<file path="src/rtl/layer_serializer_if.sv">
// Bus between one fully-connected layer's neuron outputs and the serializer,
// plus the serial word stream the serializer drives towards the next layer.
interface layer_serializer_if #(
    parameter int nn         = 30,
    parameter int data_width = 16
);
    logic [nn-1:0]            i_valid;
    logic [nn*data_width-1:0] i_data_flat;
    logic                     x_valid;
    logic [data_width-1:0]    x_out;
    logic                     x_last;
    logic                     busy;
    logic                     overrun;

    // Upstream layer / environment side
    modport master (
        output i_valid,
        output i_data_flat,
        input  x_valid,
        input  x_out,
        input  x_last,
        input  busy,
        input  overrun
    );

    // Serializer side
    modport slave (
        input  i_valid,
        input  i_data_flat,
        output x_valid,
        output x_out,
        output x_last,
        output busy,
        output overrun
    );
endinterface

</file>
<file path="src/rtl/layer_serializer.sv">
// Parallel-to-serial stage between two fully-connected layers. Captures each
// neuron's result on its valid strobe, and once every neuron has reported,
// replays the results one word per cycle (neuron 0 first) with no gaps.
// Strobes that repeat an already captured neuron, or that arrive while a
// burst is being replayed, are dropped and flagged with a one-cycle overrun.
module layer_serializer #(
    parameter int nn         = 30,
    parameter int data_width = 16
) (
    input  logic               clk,
    input  logic               rst,
    layer_serializer_if.slave  bus
);
    localparam int idx_w = $clog2(nn);
    localparam logic [idx_w-1:0] last_idx = idx_w'(nn - 1);

    typedef enum logic [0:0] {
        COLLECT = 1'b0,
        SHIFT   = 1'b1
    } state_t;

    state_t                  state_r;
    logic [nn-1:0]           mask_r;
    logic [idx_w-1:0]        idx_r;
    logic [data_width-1:0]   buf_r [nn];
    logic                    overrun_r;

    logic                    x_valid_s;
    logic [data_width-1:0]   x_out_s;
    logic                    x_last_s;

    // Capture/replay state machine with the registered overrun flag
    always_ff @(posedge clk) begin
        if (!rst) begin
            state_r   <= COLLECT;
            mask_r    <= '0;
            idx_r     <= '0;
            overrun_r <= 1'b0;
            for (int j = 0; j < nn; j++) begin
                buf_r[j] <= '0;
            end
        end else begin
            case (state_r)
                COLLECT: begin
                    // Only first arrivals are written; duplicates keep the old word
                    for (int j = 0; j < nn; j++) begin
                        if (bus.i_valid[j] && !mask_r[j]) begin
                            buf_r[j] <= bus.i_data_flat[j*data_width +: data_width];
                        end
                    end
                    overrun_r <= |(bus.i_valid & mask_r);
                    if (&(mask_r | bus.i_valid)) begin
                        state_r <= SHIFT;
                        idx_r   <= '0;
                        mask_r  <= '0;
                    end else begin
                        mask_r  <= mask_r | bus.i_valid;
                    end
                end
                SHIFT: begin
                    // Nothing is captured while replaying; any strobe is lost
                    overrun_r <= |bus.i_valid;
                    if (idx_r == last_idx) begin
                        state_r <= COLLECT;
                        idx_r   <= '0;
                    end else begin
                        idx_r   <= idx_r + idx_w'(1);
                    end
                end
                default: begin
                    state_r   <= COLLECT;
                    mask_r    <= '0;
                    idx_r     <= '0;
                    overrun_r <= 1'b0;
                end
            endcase
        end
    end

    // Serial outputs decoded purely from registered state, zero when idle
    always_comb begin
        x_valid_s = 1'b0;
        x_out_s   = '0;
        x_last_s  = 1'b0;
        if (state_r == SHIFT) begin
            x_valid_s = 1'b1;
            x_out_s   = buf_r[idx_r];
            x_last_s  = (idx_r == last_idx);
        end else begin
            x_valid_s = 1'b0;
            x_out_s   = '0;
            x_last_s  = 1'b0;
        end
    end

    assign bus.x_valid = x_valid_s;
    assign bus.x_out   = x_out_s;
    assign bus.x_last  = x_last_s;
    assign bus.busy    = x_valid_s;
    assign bus.overrun = overrun_r;
endmodule

</file>
<file path="src/flat_wrapper.sv">
// flat-port wrapper written by rule: the top's interface ports become plain ports
module layer_serializer_flat 
#(
    parameter int nn         = 30,
    parameter int data_width = 16
)
  (clk, rst, bus_i_valid, bus_i_data_flat, bus_x_valid, bus_x_out, bus_x_last, bus_busy, bus_overrun);
  layer_serializer_if #(.nn(nn), .data_width(data_width)) bus_i ();
  input  logic clk;
  input  logic rst;
  input wire logic [$bits(bus_i.i_valid)-1:0] bus_i_valid;
  input wire logic [$bits(bus_i.i_data_flat)-1:0] bus_i_data_flat;
  output wire logic [$bits(bus_i.x_valid)-1:0] bus_x_valid;
  output wire logic [$bits(bus_i.x_out)-1:0] bus_x_out;
  output wire logic [$bits(bus_i.x_last)-1:0] bus_x_last;
  output wire logic [$bits(bus_i.busy)-1:0] bus_busy;
  output wire logic [$bits(bus_i.overrun)-1:0] bus_overrun;
  assign bus_i.i_valid = bus_i_valid;
  assign bus_i.i_data_flat = bus_i_data_flat;
  assign bus_x_valid = bus_i.x_valid;
  assign bus_x_out = bus_i.x_out;
  assign bus_x_last = bus_i.x_last;
  assign bus_busy = bus_i.busy;
  assign bus_overrun = bus_i.overrun;
  layer_serializer #(.nn(nn), .data_width(data_width)) u_core (.clk(clk), .rst(rst), .bus(bus_i));
endmodule
</file>
<file path="config.mk">
export PLATFORM = ihp-sg13g2
export DESIGN_NAME = layer_serializer_flat
export DESIGN_NICKNAME = d
export VERILOG_FILES = /design/src/rtl/layer_serializer_if.sv /design/src/rtl/layer_serializer.sv /design/src/flat_wrapper.sv
export SDC_FILE = /design/constraint.sdc
export NUM_CORES = 1
export LEC_CHECK = 0
export BUFFER_PORTS_ARGS = -buffer_cell sg13g2_buf_2
export CAP_MARGIN = 20
export CORE_MARGIN = 25
export CORE_UTILIZATION = 51
export DETAILED_ROUTE_END_ITERATION = 8
export PLACE_DENSITY_LB_ADDON = 0.12
export SLEW_MARGIN = 40
export SYNTH_ARGS = -nofsm -noshare
export SYNTH_HDL_FRONTEND = slang
export SYNTH_SLANG_ARGS = --single-unit
</file>
<file path="constraint.sdc">
create_clock -name clk -period 1.1 [get_ports clk]
set_input_delay 0.165 -clock clk [delete_from_list [all_inputs] [get_ports clk]]
set_output_delay 0.165 -clock clk [all_outputs]
set_load 0.01 [all_outputs]
</file>
<file path="ihp-sg13g2_excerpts/config.mk">
# From ihp-sg13g2/config.mk (excerpt)
# The design's config.mk overrides what is set with ?=.
export DONT_USE_CELLS += \
sg13g2_lgcp_1 \
sg13g2_sighold \
sg13g2_slgcp_1 \
sg13g2_dfrbp_2
export MIN_ROUTING_LAYER    ?= Metal2
export MAX_ROUTING_LAYER    ?= Metal5
</file>
<file path="ihp-sg13g2_excerpts/tech.lef">
# From ihp-sg13g2/lef/sg13g2_tech.lef (excerpt)
LAYER Metal2
  TYPE ROUTING ;
  DIRECTION VERTICAL ;
  PITCH 0.48 ;
  WIDTH 0.20 ;
END Metal2
LAYER Metal3
  TYPE ROUTING ;
  DIRECTION HORIZONTAL ;
  PITCH 0.42 ;
  WIDTH 0.20 ;
END Metal3
LAYER Metal4
  TYPE ROUTING ;
  DIRECTION VERTICAL ;
  PITCH 0.48 ;
  WIDTH 0.20 ;
END Metal4
LAYER Metal5
  TYPE ROUTING ;
  DIRECTION HORIZONTAL ;
  PITCH 0.42 ;
  WIDTH 0.20 ;
END Metal5
# From ihp-sg13g2/lef/sg13g2_stdcell.lef (excerpt)
SITE CoreSite
  CLASS CORE ;
  SIZE 0.48 BY 3.78 ;
END CoreSite
</file>
<file path="ihp-sg13g2_excerpts/setRC.tcl">
# From ihp-sg13g2/setRC.tcl (excerpt)
# Resistance in kohm and capacitance in pF, per um of wire. Final timing uses extracted values instead.
set_layer_rc -layer Metal2 -resistance 2.53519E-03 -capacitance 1.69121E-04
set_layer_rc -layer Metal3 -resistance 1.54329E-03 -capacitance 1.82832E-04
set_layer_rc -layer Metal4 -resistance 6.31424E-04 -capacitance 1.66454E-04
set_layer_rc -layer Metal5 -resistance 6.84051E-04 -capacitance 8.57431E-05
set_wire_rc -signal -resistance 2.07259E-03 -capacitance 1.73072E-04
set_wire_rc -clock -resistance 2.48603E-03 -capacitance 1.44812E-04
</file>
<file path="ihp-sg13g2_excerpts/cells.lib">
/* Excerpt of the cell library that the flow read, with its values unchanged. It holds, for a
   selection of cell families, the type with the most instances after synthesis (run 1). Some cells
   of the worst setup path after layout (run 1) are included. Delay tables are given for some arcs
   of that path, cut to the rows and columns near its slews and loads. Where several tables fit an
   arc's edges, the slowest sets its delay; tables that set no delay on this path are left out.
   Other cells, attributes and tables are omitted. */
/* ihp-sg13g2/lib/sg13g2_stdcell_typ_1p20V_25C.lib */
library (sg13g2_stdcell_typ_1p20V_25C) {
  delay_model : table_lookup;
  capacitive_load_unit (1,pf);
  leakage_power_unit : "1pW";
  time_unit : "1ns";
  voltage_unit : "1V";
  input_threshold_pct_fall : 50;
  input_threshold_pct_rise : 50;
  nom_temperature : 25;
  nom_voltage : 1.2;
  output_threshold_pct_fall : 50;
  output_threshold_pct_rise : 50;
  slew_lower_threshold_pct_fall : 20;
  slew_lower_threshold_pct_rise : 20;
  slew_upper_threshold_pct_fall : 80;
  slew_upper_threshold_pct_rise : 80;
  operating_conditions (sg13g2_stdcell_typ_1p20V_25C) {
    process : 1;
    temperature : 25;
    voltage : 1.2;
  }
  lu_table_template (TIMING_DELAY_7x7ds1) {
    variable_1 : input_net_transition;
    variable_2 : total_output_net_capacitance;
  }
  cell (sg13g2_a221oi_1) {
    area : 14.5152;
    pin (Y) {
      direction : "output";
      function : "!((A1*A2)+(B1*B2)+C1)";
      max_capacitance : 0.3;
      timing () {
        related_pin : "A1";
        timing_sense : negative_unate;
        timing_type : combinational;
        when : "(A2 * B1 * !B2 * !C1)";
        cell_rise (TIMING_DELAY_7x7ds1) {
          index_1 ("0.0186, 0.0966, 0.174");
          index_2 ("0.001, 0.0234, 0.039");
          values ( \
            "0.10679, 0.30735, 0.444921", \
            "0.135137, 0.3378, 0.475713", \
            "0.154811, 0.360753, 0.498959" \
          );
        }
      }
    }
    pin (A1) {
      direction : "input";
      capacitance : 0.00296655;
      rise_capacitance : 0.00294125;
      fall_capacitance : 0.00299185;
    }
    pin (A2) {
      direction : "input";
      capacitance : 0.00300247;
      rise_capacitance : 0.00305076;
      fall_capacitance : 0.00295419;
    }
    pin (B1) {
      direction : "input";
      capacitance : 0.00292453;
      rise_capacitance : 0.00291621;
      fall_capacitance : 0.00293285;
    }
    pin (B2) {
      direction : "input";
      capacitance : 0.00302059;
      rise_capacitance : 0.00308525;
      fall_capacitance : 0.00295594;
    }
    pin (C1) {
      direction : "input";
      capacitance : 0.0028559;
      rise_capacitance : 0.00293337;
      fall_capacitance : 0.00277843;
    }
  }
  cell (sg13g2_and4_1) {
    area : 14.5152;
    pin (X) {
      direction : "output";
      function : "(A*B*C*D)";
      max_capacitance : 0.3;
      timing () {
        related_pin : "B";
        timing_sense : positive_unate;
        timing_type : combinational;
        cell_fall (TIMING_DELAY_7x7ds1) {
          index_1 ("0.174, 0.3294, 0.6408");
          index_2 ("0.001, 0.0234");
          values ( \
            "0.131452, 0.191854", \
            "0.167432, 0.231837", \
            "0.215501, 0.287487" \
          );
        }
      }
    }
    pin (A) {
      direction : "input";
      capacitance : 0.00236977;
      rise_capacitance : 0.0023564;
      fall_capacitance : 0.00238314;
    }
    pin (B) {
      direction : "input";
      capacitance : 0.00249579;
      rise_capacitance : 0.00253026;
      fall_capacitance : 0.00246131;
    }
    pin (C) {
      direction : "input";
      capacitance : 0.00249119;
      rise_capacitance : 0.00253497;
      fall_capacitance : 0.00244741;
    }
    pin (D) {
      direction : "input";
      capacitance : 0.00249915;
      rise_capacitance : 0.00255237;
      fall_capacitance : 0.00244592;
    }
  }
  cell (sg13g2_buf_2) {
    area : 9.072;
    pin (X) {
      direction : "output";
      function : "A";
      max_capacitance : 0.6;
      timing () {
        related_pin : "A";
        timing_sense : positive_unate;
        timing_type : combinational;
        cell_fall (TIMING_DELAY_7x7ds1) {
          index_1 ("0.0186, 0.0966");
          index_2 ("0.001, 0.0468");
          values ( \
            "0.0610477, 0.122568", \
            "0.0973287, 0.160149" \
          );
        }
      }
    }
    pin (A) {
      direction : "input";
      capacitance : 0.00261926;
      rise_capacitance : 0.002663;
      fall_capacitance : 0.00257552;
    }
  }
  cell (sg13g2_dfrbpq_1) {
    area : 48.9888;
    cell_leakage_power : 510.516;
    pin (Q) {
      direction : "output";
      function : "IQ";
      max_capacitance : 0.3;
    }
    pin (CLK) {
      direction : "input";
      capacitance : 0.00276968;
      rise_capacitance : 0.00296935;
      fall_capacitance : 0.00253673;
    }
    pin (D) {
      direction : "input";
      capacitance : 0.00141962;
      rise_capacitance : 0.00140953;
      fall_capacitance : 0.00142972;
    }
    pin (RESET_B) {
      direction : "input";
      capacitance : 0.00508666;
      rise_capacitance : 0.00509659;
      fall_capacitance : 0.00507838;
    }
    ff (IQ,IQN) {
      clear : "RESET_B'";
      clocked_on : "CLK";
      next_state : "D";
    }
  }
  cell (sg13g2_dfrbpq_2) {
    area : 50.8032;
    pin (Q) {
      direction : "output";
      function : "IQ";
      max_capacitance : 0.6;
      timing () {
        related_pin : "CLK";
        timing_sense : non_unate;
        timing_type : rising_edge;
        cell_rise (TIMING_DELAY_7x7ds1) {
          index_1 ("0.0186, 0.0966");
          index_2 ("0.001, 0.0468");
          values ( \
            "0.167479, 0.239245", \
            "0.205028, 0.276785" \
          );
        }
      }
    }
    pin (CLK) {
      direction : "input";
      capacitance : 0.00277906;
      rise_capacitance : 0.00297907;
      fall_capacitance : 0.00254571;
    }
    pin (D) {
      direction : "input";
      capacitance : 0.00142328;
      rise_capacitance : 0.00141333;
      fall_capacitance : 0.00143324;
    }
    pin (RESET_B) {
      direction : "input";
      capacitance : 0.00513072;
      rise_capacitance : 0.00514108;
      fall_capacitance : 0.00512209;
    }
    ff (IQ,IQN) {
      clear : "RESET_B'";
      clocked_on : "CLK";
      next_state : "D";
    }
  }
  cell (sg13g2_inv_1) {
    area : 5.4432;
    cell_leakage_power : 63.0032;
    pin (Y) {
      direction : "output";
      function : "!(A)";
      max_capacitance : 0.3;
    }
    pin (A) {
      direction : "input";
      capacitance : 0.00286745;
      rise_capacitance : 0.0029192;
      fall_capacitance : 0.00281571;
    }
  }
  cell (sg13g2_mux2_1) {
    area : 18.144;
    cell_leakage_power : 246.339;
    pin (X) {
      direction : "output";
      function : "(!S*A0)+(S*A1)";
      max_capacitance : 0.3;
    }
    pin (A0) {
      direction : "input";
      capacitance : 0.00278055;
      rise_capacitance : 0.00282301;
      fall_capacitance : 0.00273808;
    }
    pin (A1) {
      direction : "input";
      capacitance : 0.00288461;
      rise_capacitance : 0.0029269;
      fall_capacitance : 0.00284232;
    }
    pin (S) {
      direction : "input";
      capacitance : 0.00505031;
      rise_capacitance : 0.00509659;
      fall_capacitance : 0.00500403;
    }
  }
  cell (sg13g2_mux4_1) {
    area : 38.1024;
    pin (X) {
      direction : "output";
      function : "(A0*(!S0*!S1))+(A1*(S0*!S1))+(A2*(!S0*S1))+(A3*(S0*S1))";
      max_capacitance : 0.3;
      timing () {
        related_pin : "S0";
        timing_sense : negative_unate;
        timing_type : combinational;
        when : "(A2 * !A3 * S1)";
        cell_fall (TIMING_DELAY_7x7ds1) {
          index_1 ("0.0186, 0.0966, 0.174");
          index_2 ("0.001, 0.0234");
          values ( \
            "0.194835, 0.275779", \
            "0.234428, 0.315231", \
            "0.259685, 0.3404" \
          );
        }
      }
    }
    pin (A0) {
      direction : "input";
      capacitance : 0.0027824;
      rise_capacitance : 0.00282588;
      fall_capacitance : 0.00273892;
    }
    pin (A1) {
      direction : "input";
      capacitance : 0.00275974;
      rise_capacitance : 0.00280055;
      fall_capacitance : 0.00271894;
    }
    pin (A2) {
      direction : "input";
      capacitance : 0.00278105;
      rise_capacitance : 0.0028228;
      fall_capacitance : 0.0027393;
    }
    pin (A3) {
      direction : "input";
      capacitance : 0.00284281;
      rise_capacitance : 0.00288339;
      fall_capacitance : 0.00280222;
    }
    pin (S0) {
      direction : "input";
      capacitance : 0.00824878;
      rise_capacitance : 0.00983066;
      fall_capacitance : 0.0066669;
    }
    pin (S1) {
      direction : "input";
      capacitance : 0.00501805;
      rise_capacitance : 0.0050733;
      fall_capacitance : 0.0049628;
    }
  }
  cell (sg13g2_nand3_1) {
    area : 9.072;
    cell_leakage_power : 87.1848;
    pin (Y) {
      direction : "output";
      function : "!(A*B*C)";
      max_capacitance : 0.3;
      timing () {
        related_pin : "A";
        timing_sense : negative_unate;
        timing_type : combinational;
        cell_fall (TIMING_DELAY_7x7ds1) {
          index_1 ("0.0966, 0.174");
          index_2 ("0.001, 0.0234, 0.039");
          values ( \
            "0.0694206, 0.217081, 0.310674", \
            "0.0856332, 0.252329, 0.347774" \
          );
        }
      }
    }
    pin (A) {
      direction : "input";
      capacitance : 0.00287977;
      rise_capacitance : 0.00291574;
      fall_capacitance : 0.0028438;
    }
    pin (B) {
      direction : "input";
      capacitance : 0.00300949;
      rise_capacitance : 0.00311491;
      fall_capacitance : 0.00290407;
    }
    pin (C) {
      direction : "input";
      capacitance : 0.00297917;
      rise_capacitance : 0.00310025;
      fall_capacitance : 0.00285809;
    }
  }
  cell (sg13g2_o21ai_1) {
    area : 9.072;
    cell_leakage_power : 126.64;
    pin (Y) {
      direction : "output";
      function : "!((A1+A2)*B1)";
      max_capacitance : 0.3;
    }
    pin (A1) {
      direction : "input";
      capacitance : 0.00337155;
      rise_capacitance : 0.00346418;
      fall_capacitance : 0.00327892;
    }
    pin (A2) {
      direction : "input";
      capacitance : 0.0033406;
      rise_capacitance : 0.00352754;
      fall_capacitance : 0.00315366;
    }
    pin (B1) {
      direction : "input";
      capacitance : 0.00320963;
      rise_capacitance : 0.00329962;
      fall_capacitance : 0.00311964;
    }
  }
  cell (sg13g2_or2_1) {
    area : 9.072;
    pin (X) {
      direction : "output";
      function : "(A+B)";
      max_capacitance : 0.3;
      timing () {
        related_pin : "B";
        timing_sense : positive_unate;
        timing_type : combinational;
        cell_fall (TIMING_DELAY_7x7ds1) {
          index_1 ("0.0186, 0.0966, 0.174");
          index_2 ("0.001, 0.0234, 0.039");
          values ( \
            "0.0860163, 0.150795, 0.186651", \
            "0.117977, 0.183621, 0.219802", \
            "0.140645, 0.207804, 0.244218" \
          );
        }
      }
    }
    pin (A) {
      direction : "input";
      capacitance : 0.00246875;
      rise_capacitance : 0.0024593;
      fall_capacitance : 0.00247819;
    }
    pin (B) {
      direction : "input";
      capacitance : 0.00229712;
      rise_capacitance : 0.00234896;
      fall_capacitance : 0.00224527;
    }
  }
}
</file>
## Use of the excerpt's cells after synthesis (run 1)

Cells by type:

| cell type | number | area (µm²) |
|---|---|---|
| dfrbpq_1 | 522 | 25572.2 |
| inv_1 | 347 | 1888.8 |
| nand3_1 | 333 | 3021.0 |
| o21ai_1 | 320 | 2903.0 |
| mux2_1 | 203 | 3683.2 |
| mux4_1 | 97 | 3695.9 |
| buf_2 | 82 | 743.9 |
| a221oi_1 | 16 | 232.2 |
| and4_1 | 11 | 159.7 |
| or2_1 | 11 | 99.8 |
| types not in the excerpt (25) | 682 | 7902.9 |
| all cells | 2624 | 49902.7 |

## Cell delays on the worst setup path of the routed design (run 1)

Loads are pin plus wire capacitance. Wire resistance can move a delay away from a plain table lookup.

| launch | value |
|---|---|
| path kind | register to output |
| launch clock arrival | 0.3299 ns |

Arcs:

| cell type | arc | transitions | input wire delay (ns) | input slew (ns) | fanout | load capacitance (pF) | arc delay (ns) | arrival at the output (ns) |
|---|---|---|---|---|---|---|---|---|
| dfrbpq_2 | CLK -> Q | rise -> rise | 0.0000 | 0.0252 | 4 | 0.0348 | 0.2230 | 0.5529 |
| buf_8 | A -> X | rise -> rise | 0.0012 | 0.0812 | 8 | 0.0795 | 0.1168 | 0.6709 |
| buf_2 | A -> X | rise -> rise | 0.0001 | 0.0527 | 1 | 0.0151 | 0.0941 | 0.7651 |
| mux4_1 | S0 -> X | rise -> fall | 0.0003 | 0.0422 | 1 | 0.0198 | 0.2742 | 1.0396 |
| or2_1 | B -> X | fall -> fall | 0.0006 | 0.0928 | 2 | 0.0086 | 0.1388 | 1.1790 |
| a221oi_1 | A1 -> Y | fall -> rise | 0.0001 | 0.0439 | 1 | 0.0050 | 0.1523 | 1.3313 |
| nand3_1 | A -> Y | rise -> fall | 0.0000 | 0.1316 | 1 | 0.0250 | 0.2421 | 1.5735 |
| and4_1 | B -> X | fall -> fall | 0.0007 | 0.2274 | 1 | 0.0119 | 0.1738 | 1.7481 |
| buf_2 | A -> X | fall -> fall | 0.0002 | 0.0519 | 1 | 0.0184 | 0.0998 | 1.8481 |

| end of the path | value |
|---|---|
| arrival time | 1.8486 ns |
| data required time | 0.9350 ns |
| path slack | -0.9136 ns |

==> results of run 1 <==
-- critical path, delay by kind of cell, from the launching register on --
kind	cells	cell delay (ns)
muxes	1	0.27
DFF	1	0.22
and+or+nand+nor	3	0.55
AOI/OAI and AO/OA	1	0.15
buffers and inverters	3	0.31
-- cell usage after synthesis --
| library cell | instances |
|---|---|
| sg13g2_dfrbpq_1 | 522 |
| sg13g2_inv_1 | 347 |
| sg13g2_nand3_1 | 333 |
| sg13g2_o21ai_1 | 320 |
| sg13g2_mux2_1 | 203 |
| sg13g2_and2_1 | 164 |
| sg13g2_mux4_1 | 97 |
| sg13g2_buf_2 | 82 |
| sg13g2_a22oi_1 | 64 |
| sg13g2_buf_1 | 60 |
| sg13g2_buf_8 | 60 |
| sg13g2_a21oi_1 | 54 |
| sg13g2_buf_4 | 46 |
| sg13g2_nor2_1 | 46 |
| sg13g2_nor3_2 | 32 |
| sg13g2_nor2_2 | 25 |
| sg13g2_nand2b_1 | 23 |
| sg13g2_nand2_1 | 18 |
| sg13g2_nand3b_1 | 18 |
| sg13g2_nor3_1 | 17 |
| sg13g2_a221oi_1 | 16 |
| sg13g2_nor4_1 | 16 |
| sg13g2_and4_1 | 11 |
| sg13g2_or2_1 | 11 |
| sg13g2_nand4_1 | 10 |
| sg13g2_buf_16 | 6 |
| sg13g2_nor4_2 | 6 |
| sg13g2_nor2b_1 | 5 |
| sg13g2_inv_2 | 4 |
| sg13g2_and3_1 | 2 |
| sg13g2_or4_1 | 2 |
| sg13g2_a21o_1 | 1 |
| sg13g2_a21oi_2 | 1 |
| sg13g2_or3_1 | 1 |
| sg13g2_tiehi | 1 |
-- worst max-delay path by stage --
stage,endpoint,cells after the start
floorplan,bus_x_out[5],7
global placement,bus_x_out[6],8
detailed placement,bus_x_out[15],9
CTS,bus_x_out[13],9
global route,bus_x_out[6],8
finish,bus_x_out[12],8
-- layout make-up --
cell class	count	area share, %
Clock buffer	98	5.84
Inverter	351	2.53
Multi-Input combinational cell	1496	25.2
Sequential cell	522	33.6
Tie cell	522	4.98
Timing Repair Buffer	1538	27.8
-- per-stage QoR --
stage	utilization (%)	total power [mW]	worst slack, ns
final	78.7	54.0	-0.914
after global routing	78.7	55.0	-0.973
after CTS	76.9	53.3	-0.872
after detailed placement	64.4	33.2	-0.529
after global placement	64.4	33.1	-0.511
after floorplan	-	30.8	-0.0556
-- metal layers --
metal	vias to the layer above	wire length (um)	GRT usage, %
Metal5	-	298	0.0335
Metal4	32	11900	1.31
Metal3	1445	70600	24.3
Metal2	12900	82100	38.3
Metal1	12800	-	-
-- kinds of logic (layout without fill, tap and decap cells) --
logic type | Yosys count | after routing
and+or+nand+nor | 740 | 740
buffers and inverters | 605 | 1987
DFF | 522 | 522
AOI/OAI and AO/OA | 456 | 456
muxes | 300 | 300
other | 1 | 522
-- timing repair --
action | in CTS | in global routing
hold buffers | 234 | 1
setup endpoints to repair | 530 | 541
resized for setup | 298 | 163
endpoints found under the hold margin | 234 | 1
pin swaps | 244 | 79
setup buffers | 62 | 43
-- power by group through the flow --
stage          logic (mW)  registers [mW]  clock network [mW]
2_1_floorplan        3.14            27.7                   0
3_5_place_dp         5.15            28.0                   0
3_3_place_gp         5.05            28.0                   0
5_1_grt              7.31            27.9                19.8
6_report             6.93            27.8                19.3
4_1_cts              6.35            27.8                19.2
-- registers in the layout, summed over array words and instances (netlist names), named ones only --
name                count
u_core.state_r          1
u_core.bus.overrun      1
u_core.buf_r          480
u_core.idx_r            5
u_core.mask_r          30
==> results by stage, run 1 <==
Status:
- The flow ran to the end, but the final reports show violations.
- The final reports fail on max-fanout violations, negative setup slack.

Critical path:
- For this design, the slowest cell found on the critical path is sg13g2_mux4_1.
- The required time of the worst setup path is 0.94 ns.
- Walking the worst path, the cells encountered are buf_8 -> buf_2 -> mux4_1 -> or2_1 -> a221oi_1 -> nand3_1 -> and4_1 -> buf_2.
- The largest single stage delay on the critical path is 0.27 ns.
- The worst-case register-to-register setup slack is -0.37 ns.
- The critical path startpoint category is a flop.
- The worst register-to-register path ends at u_core.buf_r[13][6].
- Data arrives at the worst endpoint at 1.85 ns.
- The worst setup path is of the flop to output pin kind.
- The most prevalent standard cell on the critical path is sg13g2_buf_2.
- The kind of end point of the critical path is an output pin.
- The worst reg2reg path depth is 12.
- The top fanout value on the critical path is 8.
- The worst register-to-register path begins at u_core.state_r.

Timing:
- The final period utilization is 183%.
- The setup slack of the critical path after layout is -0.914 ns.
- For this run, the top clock speed supported by timing is 497 MHz.
- The count of final setup violators is 525.
- Setup repair after global routing could not meet its margin everywhere.
- The number of max-slew violations in the final report is 0.
- The final critical delay including setup and external delays is 2.01 ns.
- The worst-case clock skew is 0.0116 ns.
- The max-fanout violation count came to 1.
- The relative slew slack is 88.6%.
- Across all hold checks on the routed design, the worst slack comes to 0.0415 ns.
- Summed over all failing endpoints, the final setup total negative slack is -140.99 ns.
- The count of final hold-check violations is 0.
- For the pin with the worst max-slew slack, the measured transition is 0.286 ns.

GRT:
- The global-route wire length before repair is 229000 um.
- The initial antenna violation count came to 0.
- Global routing consumed, over all layers together, 15.6% of the routing resources.
- The via count of the first global-routing pass is 27200.
- The largest net degree at the start of global routing is 17.
- Summed over all layers, the global routing overflow is 0.

Clock network:
- The clock latency on the worst-skew pair is 0.34 ns.
- The number of H-tree branching levels is 4.
- TritonCTS built the clock tree.
- In this run the deepest clock path goes through 3 buffers.
- Clock-pin slew was measured on the worst setup and hold paths at 0.03 ns.
- The number of clock buffers added by TritonCTS is 83.
- The clock sink total is 522.
- The clock root buffer master is sg13g2_buf_16.

Yosys:
- The top cell type by area accounts for 51.2% of the synthesized area.
- The area fraction in compound gates after synthesis is 8.71%.
- The average instance in the mapped netlist occupies 19.0 um^2.
- The XOR/XNOR share of the synthesized area is 0%.
- In this run, distinct cell masters in the synthesized netlist total 35.
- The post-synthesis sequential element count is 522.
- The cell area that synthesis handed to floorplanning was 0.0499 mm^2.
- The cell count after synthesis came out at 2624.
- The biggest area contributor in the post-synthesis netlist is sg13g2_dfrbpq_1.
- The number of warning messages in the yosys log is 3.
- The basic-gate share of the synthesized area counting and, or, nand and nor cells is 14.3%.
- The sequential area share after synthesis is 51.2%.
- In the synthesized netlist, mux cells make up 14.8% of the area.
- Yosys attributes the largest share of cell area to sg13g2_dfrbpq_1 (51%), sg13g2_mux4_1 (7.4%), sg13g2_mux2_1 (7.4%).
- The dominant combinational cell family by area after synthesis is multiplexers.

Pwr:
- The net switching power is 9.80 mW.
- IR analysis of the VDD net gives a maximum drop of 18.9 mV.
- The net switching fraction of the power is 18.1%.
- Combinational cells account for 12.8% of the total power.
- In this run the static leakage power is 2090 nW.
- Of the total power, the clock network draws 35.6%.
- The internal cell power is 44.2 mW.
- In this run, flip-flops and latches consume 51.5% of the power.
- The power density over the cells is 710 mW/mm^2.

Route:
- The number of vias in the routed layout is 27300.
- The count of nets left with antenna violations once routing finished came out at 0.
- The number of DRC markers in iteration 0 is 2266.
- The number of iterations in the first detailed-routing pass is 5.
- After detailed routing, the number of vias per cell comes to 6.02.
- The final layout contains routed wiring with a total length of 165000 um.
- The DRC violation count after routing is 0.
- The detailed-route wire length per cell is 36.4 um.

Finish:
- At the end of the flow, the number of nets in the layout was 5026.
- Summing all non-filler instances in the final layout gives an area of 0.0761 mm^2.
- The antenna diode instance count is 0.
- The area added between synthesis and finish is 52.6%.
- The area occupied by registers is 0.0256 mm^2.
- Fill cells in the final layout number 3499.
- The number of cells in the finished layout apart from fillers is 4527.
- The area occupied by multi-input gates is 0.0192 mm^2.
- The share of post-route cells with drive strength above 1 is 24.6%.
- The library cells used most frequently in the layout, excluding fill and tap cells, are sg13g2_buf_2 (603), sg13g2_tiehi (522), sg13g2_dfrbpq_1 (512).
- The library cell used most frequently in the layout, excluding fill and tap cells, is sg13g2_buf_2.

Floorplan:
- The number of top-level pins is 532.
- The die boundary width is 363 um.
- The placeable core region is 0.0967 mm^2.
- Measured along the y axis, the die boundary spans 363 um.
- The floorplan has 82 rows.
- The die area is 0.132 mm^2.
- During tapcell insertion the tool placed 0 well taps.
- For this configuration, the core starts out at a cell density of 51.6%.

Min path:
- The min-delay analysis places its worst path in the category input pin to flop.
- In this run the most critical hold path is launched from bus_i_data_flat[263].
- The worst hold path was traced through 3 stages.
- The end point of the worst hold path is u_core.buf_r[16][7].

Flow run:
- Across the run, the number of max-cap violations was 0.

Place:
- Counting tap cells, the placed design contains a total of 4107 instances.
- The final weighted congestion of routability-driven global placement is 0.614.
- The sum of net half-perimeters after detailed placement is 124000 um.
- The post-place instance area is 0.0623 mm^2.
- The count of buffers added on input and output ports is 531.
Note: power is estimated with default switching activity, not from simulation.
==> run 2: changes to the inputs <==
- CORE_ASPECT_RATIO: unset -> 1.25
==> run 2 against run 1 <==
  * The flow still finishes with violations (max-fanout violations, negative setup slack)
  * Global-route usage decreased by 0.56 points
  * First-iteration DRC count is 7.3% lower
  * Flip-flop and latch count unchanged
  * Setup slack lost 0.069 ns
  * Critical endpoint is now bus_x_out[11]
  * Largest power group unchanged
==> results by stage, run 2 (same netlist as run 1, synthesis figures left out) <==
Critical path:
- At the worst endpoint, the required time is 0.94 ns.
- Data on the critical path arrives at its endpoint at 1.92 ns.
- STA classifies the critical path endpoint as an output pin.
- The critical path goes through buf_16 -> buf_16 -> buf_16 -> mux4_1 -> o21ai_1 -> nor2_1 -> o21ai_1 -> o21ai_1 -> buf_2.
- The worst setup path is launched from a flop.
- The type of the setup path with the least slack is flop to output pin.
- The largest individual stage delay along the critical path comes from the cell sg13g2_o21ai_1.
- The largest stage delay on the critical path is 0.28 ns.
- The critical register-to-register path startpoint is u_core.state_r.
- The reg-to-reg endpoint is u_core.buf_r[15][13].
- The worst-case register-to-register setup slack is -0.28 ns.
- The worst reg2reg path depth is 9.
- The top fanout value on the critical path is 7.

Floorplan:
- For this floorplan the total number of well-tap instances is 0.
- The number of top-level pins is 532.
- The floorplan die height is 400 um.
- The number of placement rows is 92.
- The initial core utilization is 51.5%.
- The placeable core region is 0.0970 mm^2.
- From left edge to right edge, the die measures 330 um.
- The die area is 0.132 mm^2.

Route:
- The number of iterations in the first detailed-routing pass is 5.
- Using the TritonRoute via totals, the vias-per-cell ratio works out to 5.87.
- The number of vias in the routed layout is 26700.
- The detailed-route wire length per cell is 35.3 um.
- In this run, the number of DRC markers left after iteration 0 of detailed routing was 2100.
- The aggregate routed wire length is 160000 um.
- After detailed routing, the number of remaining DRC violations is 0.
- The remaining number of nets flagged by the antenna check after routing is 0.

Timing:
- Setup repair after global routing could not meet its margin everywhere.
- The fmax is 480 MHz.
- The actual slew at the worst max-slew pin is 0.297 ns.
- Dividing the final minimum period by the clock period gives 189%.
- The setup slack of the critical path after layout is -0.983 ns.
- For the finished layout, the period the worst path requires is 2.08 ns.
- The worst-case clock skew is 0.00811 ns.
- The count of final hold-check violations is 0.
- In this run the tightest slew margin relative to its limit is 88.2%.
- Setup violations remaining at the end of the flow were counted as 525.
- The number of max-slew violations in the final report is 0.
- The max-fanout violation count came to 1.

GRT:
- Entering global routing, the biggest net connects 17 pins.
- The initial antenna violation count is 1.
- For this run, the total global-route usage over all layers was measured as 15.0%.
- The overall overflow remaining after global route is 0.
- The global-route wire length before repair is 220000 um.
- The via count of the first global-routing pass was 27100.

Clock network:
- Buffers inserted during clock tree synthesis total 83.
- The clock edge transition at the registers on the reported setup and hold paths is 0.03 ns.
- The CTS tree is done.
- The clock reaches the later pin of the worst-skew pair after 0.33 ns.
- For this design, the sink count on the clock tree is 522.
- The H-tree was split into 4 levels.
- The root buffer cell chosen for the clock tree is sg13g2_buf_16.
- In this run the deepest clock path goes through 3 buffers.

Min path:
- The number of cells on the worst hold path is 3.
- The path class of the tightest hold or removal check is input pin to flop.
- The end point of the worst hold path is u_core.buf_r[14][15].
- The worst hold path begins at bus_i_data_flat[239].

Pwr:
- In this run the static leakage power is 2100 nW.
- The worst-case IR drop observed on VDD is 18.6 mV.
- For this design the ratio of total power to cell area is 706 mW/mm^2.

Flow run:
- Max-cap violations in this run came to 0.

Place:
- Input and output buffers added on the ports amount to 531.
- At the end of routability-driven placement, the weighted congestion stood at 0.619.
- After detailed placement, the design holds a cell count of 4127.
- Summing all placed instances gives a cell area of 0.0625 mm^2.
- After legalization and detailed placement, the total HPWL measured 122000 um.

Finish:
- The register with the most flip-flops is u_core.buf_r.
- The net count of the finished layout is 5035.
- Compared with the post-synthesis result, the final layout area differs by 53.0%.
- The finished cells cover 0.0763 mm^2.
- The register with the most flip-flops in the layout has 480 of them.
- In the layout the commonest cells are sg13g2_buf_2 (593), sg13g2_tiehi (522), sg13g2_dfrbpq_1 (504).
- Leaving out fill and tap cells, the most frequent cell in the layout is sg13g2_buf_2.
- In the final layout, the registers with the most flip-flops are u_core.buf_r (480), u_core.mask_r (30), u_core.idx_r (5).
- The finished layout holds 4537 standard cells, fillers aside.
- The share of post-route cells with drive strength above 1 is 25.2%.

Status:
- The run finished, with violations left.
- The final reports fail on max-fanout violations, negative setup slack.
-- run 2: worst max-delay path: cells and delay by family, from the launching register on --
kind | cells | cell delay (ns)
compound gates | 3 | 0.63
buf+inv | 4 | 0.37
flops | 1 | 0.22
mux | 1 | 0.24
simple gates | 1 | 0.12
-- run 2: worst max path at each step --
| stage | from | end | slack, ns | cells past startpoint |
|---|---|---|---|---|
| 5_1_grt | flop | bus_x_out[11] | -1.07 | 9 |
| 6_report | flop | bus_x_out[11] | -0.98 | 9 |
| 3_5_place_dp | flop | bus_x_out[15] | -0.54 | 9 |
| 4_1_cts | flop | bus_x_out[15] | -0.93 | 9 |
| 3_3_place_gp | flop | bus_x_out[11] | -0.50 | 9 |
| 2_1_floorplan | flop | bus_x_out[5] | -0.06 | 7 |
-- run 2: layout make-up --
type                       count  area [um^2]
timing repair buffer        1547        21300
antenna                        1         5.44
multi-input combinational   1496        19300
sequential                   522        25600
inverter                     351         1930
clock buffer                  98         4450
tie                          522         3790
fill                        3506        20600
-- run 2: layer usage --
metal | up-vias | wire, um | track usage, %
Metal1 | 12900 | - | -
Metal2 | 12500 | 76900 | 35.3
Metal3 | 1254 | 72300 | 24.7
Metal4 | 35 | 10600 | 1.17
Metal5 | - | 354 | 0.120
-- run 2: per-stage QoR --
step | utilization [%] | setup slack, ns | TNS, ns | total power, mW | hold slack, ns
finish | 78.7 | -0.983 | -108.13 | 53.9 | 0.0314
global route | 78.7 | -1.07 | -158.48 | 55.0 | 0.00559
CTS | 76.3 | -0.930 | -94.36 | 53.2 | 0.0000851
detailed placement | 64.4 | -0.541 | -62.12 | 33.1 | 0.288
global placement | 64.4 | -0.497 | -50.64 | 33.0 | 0.283
floorplan | - | -0.0556 | -0.666 | 30.8 | 0.270
-- run 2: timing repair --
| action | CTS | global route |
|---|---|---|
| pin swaps | 147 | 116 |
| setup endpoints to repair | 540 | 540 |
| endpoints found under the hold margin | 214 | 0 |
| hold buffers | 214 | 0 |
| setup buffers | 71 | 50 |
| gates resized for setup | 305 | 206 |
-- run 2: report_power, final --
| group | internal [mW] | total, mW | switching, mW |
|---|---|---|---|
| clock network | 12.9 | 19.2 | 6.23 |
| registers | 27.2 | 27.8 | 0.612 |
| logic | 4.08 | 6.89 | 2.81 |
==> run 3: changes to the inputs <==
- SETUP_SLACK_MARGIN: unset -> 0.05
==> run 3 against run 2 <==
  * The run still ends with max-fanout violations, negative setup slack unresolved
  * Clock power is essentially flat
  * Power down 0.45%
  * Non-clock buffer count decreased by 33
  * Critical path depth increased by 2
  * Wire length fell by 2.2%
  * Maximum frequency up 2.9%
  * Critical path type unchanged
  * Sequential power hardly changed
  * Register-to-register slack worse by 0.05 ns
  * Combinational power is 2.9% lower
  * Largest cell class unchanged
  * Via count fell by 1.6%
  * Final cell count shrank 0.75%
  * Hold slack improved by 0.013 ns
==> results by stage, run 3 (same netlist as run 1, synthesis figures left out) <==
Finish:
- After routing the design area is 0.0747 mm^2.
- The number of cells in the finished layout apart from fillers is 4503.
- The post-layout utilization of the core is 77.0%.
- The register with the most flip-flops is u_core.buf_r.
- The most common cell after layout, fill and taps aside is sg13g2_buf_2.
- The register with the most flip-flops in the layout has 480 of them.
- The area added between synthesis and finish is 49.7%.
- The repair_antennas step left the layout with diodes totalling 0.
- In the final layout, the registers with the most flip-flops are u_core.buf_r (480), u_core.mask_r (30), u_core.idx_r (5).
- The net count of the finished layout is 5002.
- Leaving out fill and tap cells, the most frequent cells in the layout are sg13g2_buf_2 (611), sg13g2_tiehi (522), sg13g2_dfrbpq_1 (511).
- Of the cells placed in the final design, the portion with a size suffix greater than 1 is 24.3%.

Timing:
- The worst pin sits at a relative slew slack of 90.1%.
- Summed over all failing endpoints, the final setup total negative slack is -109.72 ns.
- The number of max-slew violations in the final report came to 0.
- The count of final hold-check violations was 0.
- Derived from the worst setup path, the maximum achievable clock frequency is 494 MHz.
- Of the available clock period, the critical path in the final layout requires 184%.
- The actual slew at the worst max-slew pin is 0.248 ns.
- Across all setup checks in the final design, the least slack found is -0.923 ns.
- The final critical delay including setup and external delays is 2.02 ns.
- The max-fanout violation count came to 1.
- Setup repair after global routing could not meet its margin everywhere.
- Setup violations remaining at the end of the flow were counted as 524.
- The worst-case clock skew is 0.0113 ns.

Route:
- The DRC violation count after routing is 0.
- Using the TritonRoute via totals, the vias-per-cell ratio works out to 5.82.
- The remaining number of nets flagged by the antenna check after routing is 0.
- The number of vias in the routed layout is 26200.
- The number of DRC markers in iteration 0 is 1832.
- The detailed-route wire length per cell is 34.8 um.
- For this block, the routed nets add up to 157000 um of wire.
- The first TritonRoute pass finished after 5 iterations.

Floorplan:
- The die boundary width is 330 um.
- The floorplan die height is 400 um.
- The tap cell count is 0.
- The initial utilization of the core area, before any placement, comes to 51.5%.
- The number of placement rows is 92.
- The number of top-level pins is 532.
- After floorplanning, the core was sized to cover 0.0970 mm^2.
- The die covers 0.132 mm^2.

Clock network:
- The clock root buffer master is sg13g2_buf_16.
- The H-tree generated during clock tree synthesis spans 4 levels.
- The clock net in this run drives a total of 522 sinks.
- Clock latency on the worst-skew pair, taken at its later pin, is 0.33 ns.
- In this run the deepest clock path goes through 3 buffers.
- TritonCTS built the clock tree.
- After clock tree synthesis, the clock-pin slew on the worst setup and hold paths is 0.02 ns.
- Clock tree synthesis inserted a total of 83 buffers.

Pwr:
- The part of the total power dissipated in the clock network is 35.7%.
- The design draws 53.6 mW.
- Net switching is 17.8% of the power.
- The power density over the cells is 718 mW/mm^2.
- The internal cell power is 44.1 mW.
- The combinational share of power is 12.5%.
- The worst-case IR drop observed on VDD is 19.8 mV.
- The net switching power is 9.56 mW.
- Summed over all cells, the static leakage comes to 2150 nW.
- Per report_power, the sequential group accounts for 51.8% of the total.

Critical path:
- On the critical path the largest part of the delay comes from buffers and inverters.
- Of all nets on the critical path, the largest fanout is 8.
- The largest stage delay on the critical path is 0.24 ns.
- The kind of end point of the critical path is an output pin.
- The type of the setup path with the least slack is flop to output pin.
- The instance count on the critical path is 11.
- The largest individual stage delay along the critical path comes from the cell sg13g2_mux4_1.
- Traced cell by cell, the critical path runs through buf_2 -> buf_8 -> buf_16 -> buf_16 -> mux4_1 -> nand2b_2 -> a221oi_1 -> nand3_1 -> buf_4 -> and4_1 -> buf_2.
- The required time of the worst setup path is 0.94 ns.
- The arrival time at the worst endpoint is 1.86 ns.
- The combined buffer and inverter count along the critical path is 6.
- The critical path startpoint category is a flop.
- The worst reg2reg path depth is 11.

Place:
- The number of cells after detailed placement is 4107.
- The sum of net half-perimeters after detailed placement is 122000 um.
- The final weighted congestion of routability-driven global placement is 0.614.
- The placed instances occupy a cell area of 0.0626 mm^2.
- Input and output buffers added on the ports amount to 531.

Flow run:
- The max capacitance violation total is 0.

Status:
- The checks that failed: max-fanout violations, negative setup slack.
- The run finished, with violations left.

GRT:
- The overall routing resource usage is 14.7%.
- The first global-routing pass estimated 215000 um of wire.
- The initial antenna violation count is 0.
- Entering global routing, the biggest net connects 17 pins.
- The via count of the first global-routing pass is 26700.
- The overall overflow remaining after global route is 0.

Min path:
- The path class of the tightest hold or removal check is input pin to flop.
- Along the worst hold path, the cell count comes to 3.
## run 3: what timing repair did
| action | 4_1_cts | 5_1_grt |
|---|---|---|
| setup buffers | 36 | 45 |
| endpoints found under the hold margin | 217 | 4 |
| gates resized for setup | 124 | 205 |
| pin swaps | 78 | 130 |
| setup endpoints to repair | 527 | 536 |
| hold buffers | 217 | 4 |
## run 3: area by class of cell
class                      count  area (um^2)
multi-input combinational   1496        19100
tie                          522         3790
inverter                     351         1920
sequential                   522        25600
clock buffer                  98         4450
fill                        3695        22300
timing repair buffer        1514        19900
## run 3: per-stage QoR
stage	worst slack, ns	hold slack [ns]
after floorplan	-0.0556	0.270
after global placement	-0.555	0.283
after detailed placement	-0.584	0.287
after CTS	-0.944	0.000277
after global routing	-1.01	-0.0144
final	-0.923	0.0442
## run 3: power by group through the flow
stage	Clock, mW	Combinational [mW]	Sequential (mW)
floorplan	0	3.14	27.7
global placement	0	5.10	27.9
detailed placement	0	5.20	28.0
CTS	19.1	5.93	27.8
global route	19.8	7.07	27.8
finish	19.2	6.69	27.8
## run 3: final timing paths
path	start	to	slack, ns
setup reg to reg	u_core.state_r	u_core.buf_r[3][11]	-0.33
hold / removal	bus_i_data_flat[206]	u_core.buf_r[12][14]	0.04
setup / recovery	flop	bus_x_out[7]	-0.92
hold reg to reg	u_core.buf_r[13][11]	u_core.buf_r[13][11]	0.29
## run 3: per-layer routing
metal | wire length (um) | track usage, %
Metal5 | 173 | 0.0444
Metal2 | 76600 | 34.4
Metal4 | 8640 | 0.956
Metal3 | 71100 | 24.3
## run 3: worst min-delay path: stages
cell and delay [ns]:
sg13g2_buf_2 0.06, sg13g2_inv_1 0.04, sg13g2_o21ai_1 0.07
